## config.mk

```make
export PLATFORM = asap7
export DESIGN_NAME = lights_out_ctrl
export DESIGN_NICKNAME = d
export VERILOG_FILES = /design/src/rtl/lights_out_pkg.sv /design/src/rtl/lights_out_lfsr.sv /design/src/rtl/lights_out_ctrl.sv
export SDC_FILE = /design/constraint.sdc
export NUM_CORES = 1
export LEC_CHECK = 0
export ABC_AREA = 1
export BUFFER_PORTS_ARGS = -buffer_cell BUFx4_ASAP7_75t_R
export CORE_ASPECT_RATIO = 1.5
export CORE_MARGIN = 2.5
export CORE_UTILIZATION = 39
export CORNER = WC
export DETAILED_ROUTE_END_ITERATION = 10
export GPL_TIMING_DRIVEN = 1
export HOLD_SLACK_MARGIN = 5.0
export MAX_ROUTING_LAYER = M5
export SETUP_SLACK_MARGIN = 40.0
export SLEW_MARGIN = 20
export SYNTH_ARGS = -nofsm -noshare
export SYNTH_HDL_FRONTEND = slang
export SYNTH_HIERARCHICAL = 1
export SYNTH_MINIMUM_KEEP_SIZE = 0
export SYNTH_SLANG_ARGS = --single-unit
```

## constraint.sdc

```tcl
# times in ps, capacitances in fF
create_clock -name clk -period 670 [get_ports clk]
set_input_delay 67 -clock clk [delete_from_list [all_inputs] [get_ports clk]]
set_output_delay 67 -clock clk [all_outputs]
set_load 2 [all_outputs]
```

## src/rtl/lights_out_pkg.sv

```systemverilog
// Shared types and constants for the 3x3 lights-out controller.
// Toggle masks, state encoding and the lowest-set-bit helper.
package lights_out_pkg;

    localparam int N_CELLS = 9;

    typedef enum logic [1:0] {
        PLAY     = 2'd0,
        SCRAMBLE = 2'd1,
        WON      = 2'd2
    } state_e;

    // Cell i toggles itself and its orthogonal neighbours (row-major).
    localparam logic [8:0] TOGGLE_MASK [N_CELLS] = '{
        9'h00B, 9'h017, 9'h026,
        9'h059, 9'h0BA, 9'h134,
        9'h0C8, 9'h1D0, 9'h1A0
    };

    typedef struct packed {
        logic       valid;
        logic [3:0] idx;
    } lowest_t;

    // Index of the lowest set bit; valid=0 when no bit is set.
    function automatic lowest_t lowest_one(input logic [8:0] v);
        lowest_t r;
        r = '0;
        for (int i = N_CELLS - 1; i >= 0; i--) begin
            if (v[i]) begin
                r.valid = 1'b1;
                r.idx   = 4'(i);
            end
        end
        return r;
    endfunction

endpackage

```

## src/rtl/lights_out_lfsr.sv

```systemverilog
// 16-bit Fibonacci LFSR, taps 16,14,13,11, left-shifting.
// Advances once per enabled cycle; output is the current state.
module lights_out_lfsr #(
    parameter logic [15:0] SEED = 16'hACE1
) (
    input  logic        clk,
    input  logic        rst,
    input  logic        ena,
    output logic [15:0] lfsr
);

    logic [15:0] lfsr_q;
    logic [15:0] lfsr_d;
    logic        fb;

    // Next state: shift in the tap parity when enabled.
    always_comb begin
        fb     = lfsr_q[15] ^ lfsr_q[13] ^ lfsr_q[12] ^ lfsr_q[10];
        lfsr_d = lfsr_q;
        if (ena) begin
            lfsr_d = {lfsr_q[14:0], fb};
        end
    end

    // State register, reloads SEED on reset.
    always_ff @(posedge clk) begin
        if (rst) begin
            lfsr_q <= SEED;
        end else begin
            lfsr_q <= lfsr_d;
        end
    end

    assign lfsr = lfsr_q;

endmodule

```

## src/rtl/lights_out_ctrl.sv

```systemverilog
// Lights-out game controller: press detection, field toggling,
// move counting, solvable scrambling and solved/busy flags.
module lights_out_ctrl
    import lights_out_pkg::*;
#(
    parameter logic [15:0] SEED             = 16'hACE1,
    parameter int unsigned SCRAMBLE_PRESSES = 16
) (
    input  logic       clk,
    input  logic       rst,
    input  logic       ena,
    input  logic [8:0] btn,
    input  logic       new_game,
    output logic [8:0] field,
    output logic       solved,
    output logic       busy,
    output logic [7:0] move_count
);

    localparam logic [7:0] SCR_N = 8'(SCRAMBLE_PRESSES);

    state_e      state_q, state_d;
    logic [8:0]  field_q, field_d;
    logic [7:0]  move_q, move_d;
    logic [7:0]  cnt_q, cnt_d;
    logic [8:0]  prev_q, prev_d;
    logic        solved_q, solved_d;
    logic        busy_q, busy_d;

    logic [15:0] lfsr;
    logic [3:0]  k;
    logic [11:0] unused_lfsr_hi;
    logic [8:0]  rise;
    lowest_t     low;

    lights_out_lfsr #(
        .SEED (SEED)
    ) u_lfsr (
        .clk  (clk),
        .rst  (rst),
        .ena  (ena),
        .lfsr (lfsr)
    );

    assign k              = lfsr[3:0];
    assign unused_lfsr_hi = lfsr[15:4];
    assign rise           = btn & ~prev_q;
    assign low            = lowest_one(rise);

    // Next-state logic: new_game beats presses; ena=0 holds everything.
    always_comb begin
        state_d = state_q;
        field_d = field_q;
        move_d  = move_q;
        cnt_d   = cnt_q;
        prev_d  = prev_q;
        if (ena) begin
            prev_d = btn;
            if (new_game) begin
                state_d = SCRAMBLE;
                field_d = '0;
                move_d  = '0;
                cnt_d   = '0;
            end else begin
                unique case (state_q)
                    PLAY: begin
                        if (low.valid) begin
                            field_d = field_q ^ TOGGLE_MASK[low.idx];
                            if (move_q != 8'hFF) begin
                                move_d = move_q + 8'd1;
                            end
                            if (field_d == '0) begin
                                state_d = WON;
                            end
                        end
                    end
                    SCRAMBLE: begin
                        if (k < 4'(N_CELLS)) begin
                            field_d = field_q ^ TOGGLE_MASK[k];
                            cnt_d   = cnt_q + 8'd1;
                            if (cnt_d == SCR_N) begin
                                cnt_d = '0;
                                if (field_d != '0) begin
                                    state_d = PLAY;
                                end
                            end
                        end
                    end
                    WON: begin
                        state_d = WON;
                    end
                    default: begin
                        state_d = PLAY;
                    end
                endcase
            end
        end
        solved_d = (state_d == WON);
        busy_d   = (state_d == SCRAMBLE);
    end

    // Game FSM and its registered flags.
    always_ff @(posedge clk) begin
        if (rst) begin
            state_q  <= PLAY;
            field_q  <= 9'h010;
            move_q   <= '0;
            cnt_q    <= '0;
            prev_q   <= 9'h1FF;
            solved_q <= 1'b0;
            busy_q   <= 1'b0;
        end else begin
            state_q  <= state_d;
            field_q  <= field_d;
            move_q   <= move_d;
            cnt_q    <= cnt_d;
            prev_q   <= prev_d;
            solved_q <= solved_d;
            busy_q   <= busy_d;
        end
    end

    assign field      = field_q;
    assign solved     = solved_q;
    assign busy       = busy_q;
    assign move_count = move_q;

endmodule
```

==> results.md <==
- Crit path top cell by count: NOR2x2
- Warnings from Yosys: 33
- Die H: 19.01 microns
- DP Cell Count: 552
- Achievable Freq: 1706 MHz
- Area share of fa/ha/maj cells after synthesis: 0%
- RSZ-0062 raised after global routing: no
- Worst-path clk slew: 51 ps
- Clock sink count: 54
- Worst Path Required: 755 ps
- Crit path max-delay cell type: DFFHQNx1
- Power Dens Cells: 3188 nW/um^2
- WP data arrival: 672 ps
- Max stage delay on crit path: 104 ps
- Synth Instances: 429
- Clock Latency Late Sink: 89 ps
- Row Count: 51
- Largest net degree at the start of global routing: 27
- GRT Overall Usage: 5.380%
- Min Tclk post-route: 586.2 ps
- Max VDD drop: 1310 uV
- Die W: 14.34 microns
- Routed vias/inst: 5.923
- CP Capture Type: flip-flop
- Worst setup path class: flip-flop to flip-flop
- Starting Density: 39.91%
- DR vias: 3317
- Detail Placement HPWL: 758 microns
- Max Slew Vio Count: 0
- Fraction of layout cells with a size suffix above 1: 34.28%
- Simple-Gate Fraction of Synth Area: 22.62%
- Post-synthesis compound-gate area fraction: 31.02%
- Gr ovfl total: 0
- Post-route ant nets: 0
- Post-CTS Setup Inserts: 0
- TritonCTS clock tree: done
- # resized after CTS: 0
- Number of diodes: 0
- Worst Setup Start Kind: flip-flop
- Vias in the first global route: 3271
- Status: finished, final reports clean
- Setup TNS: 0 ps
- Synth unique cells: 32
- Syn avg cell area: 0.1190 sq um
- Fin. Hold Viols: 0
- Port buffer count: 31
- First-pass GRT wire length: 1506 microns
- Max-cap violations: 0
- Cell Area, Synth: 51.05 sq um
- CTS Root Cell: BUFx4
- Area delta synth->final: 11.60%
- Crit-path cells: NAND2x2 -> INVx5 -> NOR2x2 -> INVx2 -> AOI21x1 -> INVx4 -> NAND3x1 -> OAI21x1 -> XOR2x2 -> NOR2x2 -> NAND2x1 -> OAI21x1 -> NAND3x1 -> NOR2x2
- CTS buffer count: 5
- GPL Wtd Cong: 0.5778
- IO Count: 32
- DRC Markers: 0
- Die area: 272.7 sq um
- Seq cells post-synth: 54
- Clock Skew: 7.151 ps
- Final period util: 87.49%
- Worst slew pin tran: 154.5 ps
- Syn_nets: 442
- 1st-iter DRT viols: 79
- Routed WL per cell: 1.646 microns
- Post-Route WL: 922 microns
- Core area: 127.9 sq um
- Seq/Total Area, Yosys: 30.85%
- Worst slew margin: 51.70%
- Nets: 470
- Worst hold path class: input port to flip-flop
- Main combinational cell family by area after synthesis: compound AO/OA/AOI/OAI gates
- XOR/XNOR Fraction of Synth Area: 5.056%
- Crit Path Max Fanout: 7
- DR pass1 iterations: 4
- Final setup fails: 0
- Max clock buf depth: 2
- H-tree lvl count: 2
- Final cell count without fillers: 560
- LEAKAGE: 688.2 nW
- Hold-fix buffers at CTS: 0
[path summary, 6_finish.rpt]
path	cells after the start	slack (ps)	from	endpoint
worst max-delay path	14	84	prev_q[0]	solved
worst min-delay path	3	15	btn[8]	prev_q[8]
worst max register to register	14	84	prev_q[0]	solved
worst min register to register	1	75	prev_q[8]	prev_q[8]
[layout make-up]
class / count / area [sq um]
sequential: 54 / 15.75
tap: 102 / 2.974
clock buffer: 5 / 0.5103
inverter: 80 / 3.820
multi-input combinational: 281 / 29.96
clock inverter: 3 / 0.4957
fill: 712 / 70.93
timing repair buffer: 35 / 3.455
[stage by stage]
step	worst slack [ps]	hold WS [ps]	power (mW)	instance area, sq um	utilization (%)
floorplan	128.1	72.80	0.1370	51.04	-
global placement	83.69	75.06	0.1454	55.96	43.75
detailed placement	81.55	75.63	0.1456	55.96	43.75
CTS	81.85	12.61	0.1834	56.96	44.54
global route	59.39	10.66	0.1885	56.96	44.54
finish	83.79	14.85	0.1816	56.96	44.54
[per-layer routing]
metal	wire length, microns	GRT usage [%]	vias up
M1	-	-	1439
M2	339	7.642	1789
M3	495	9.405	73
M4	67	1.751	16
M5	19	1.056	0
M6	0	-	0
M7	0	-	-
[sequential cells by signal (all words and copies together), names as in the netlist]
name,flops
busy,1
cnt_q,8
field,9
move_count,8
prev_q,9
solved,1
state_q,2
u_lfsr/lfsr,16
[report_power, final]
group	switching [mW]	leakage, nW	internal, mW
Sequential	0.00278	154	0.0792
Clock	0.0266	13.0	0.0130
Combinational	0.0325	521	0.0269
[synth_stat cells, drive strengths merged]
cell type,n,share of area [%]
AO21,40,6.9
OA21,38,7.6
AOI211,2,0.69
NOR2,25,5.0
OAI21,29,6.6
AOI21,30,6.9
OR2,1,0.17
NAND2,37,7.0
AND2,26,4.5
OA211,6,1.4
BUF,14,3.0
AND3,13,2.3
AOI22,1,0.29
INV,80,7.5
AO32,2,0.46
NOR3,3,0.94
OR3,4,0.69
NAND3,6,1.9
OR5,1,0.23
DFFHQN,54,31
AO221,1,0.29
XOR2,16,5.1
[cell usage in the layout (no fill, tap or decap)]
master,instances
XOR2x1,1
OA21x2,38
NAND2x1,31
NAND2x2,6
INVx5,2
NAND3x1,6
OR2x2,1
BUFx4,36
INVx3,1
AND3x1,12
INVx2,12
NOR3x1,3
OA211x2,6
AND3x2,1
INVx1,65
NOR2x2,6
AOI211x1,2
OR3x1,4
AND2x2,26
NOR2x1,19
INVx4,2
XOR2x2,15
AOI21x1,30
DFFHQNx1,54
AOI22x1,1
BUFx2,4
AO32x1,2
AO21x1,40
OR5x1,1
AO221x1,1
CKINVDCx5p33,1
OAI21x1,29
[worst max-delay path: cells and delay by family, from the launching register on]
kind	cells	cell delay [ps]
AO/OA/AOI/OAI	3	117
flip-flops	1	104
AND/OR/NAND/NOR	7	222
XOR/XNOR	1	61
buffers and inverters	3	75
[kinds of logic after synthesis]
group | Yosys count
AO/OA/AOI/OAI | 149
AND/OR/NAND/NOR | 116
flip-flops | 54
buffers and inverters | 94
XOR/XNOR | 16
Power figures use the tool's default switching activity.
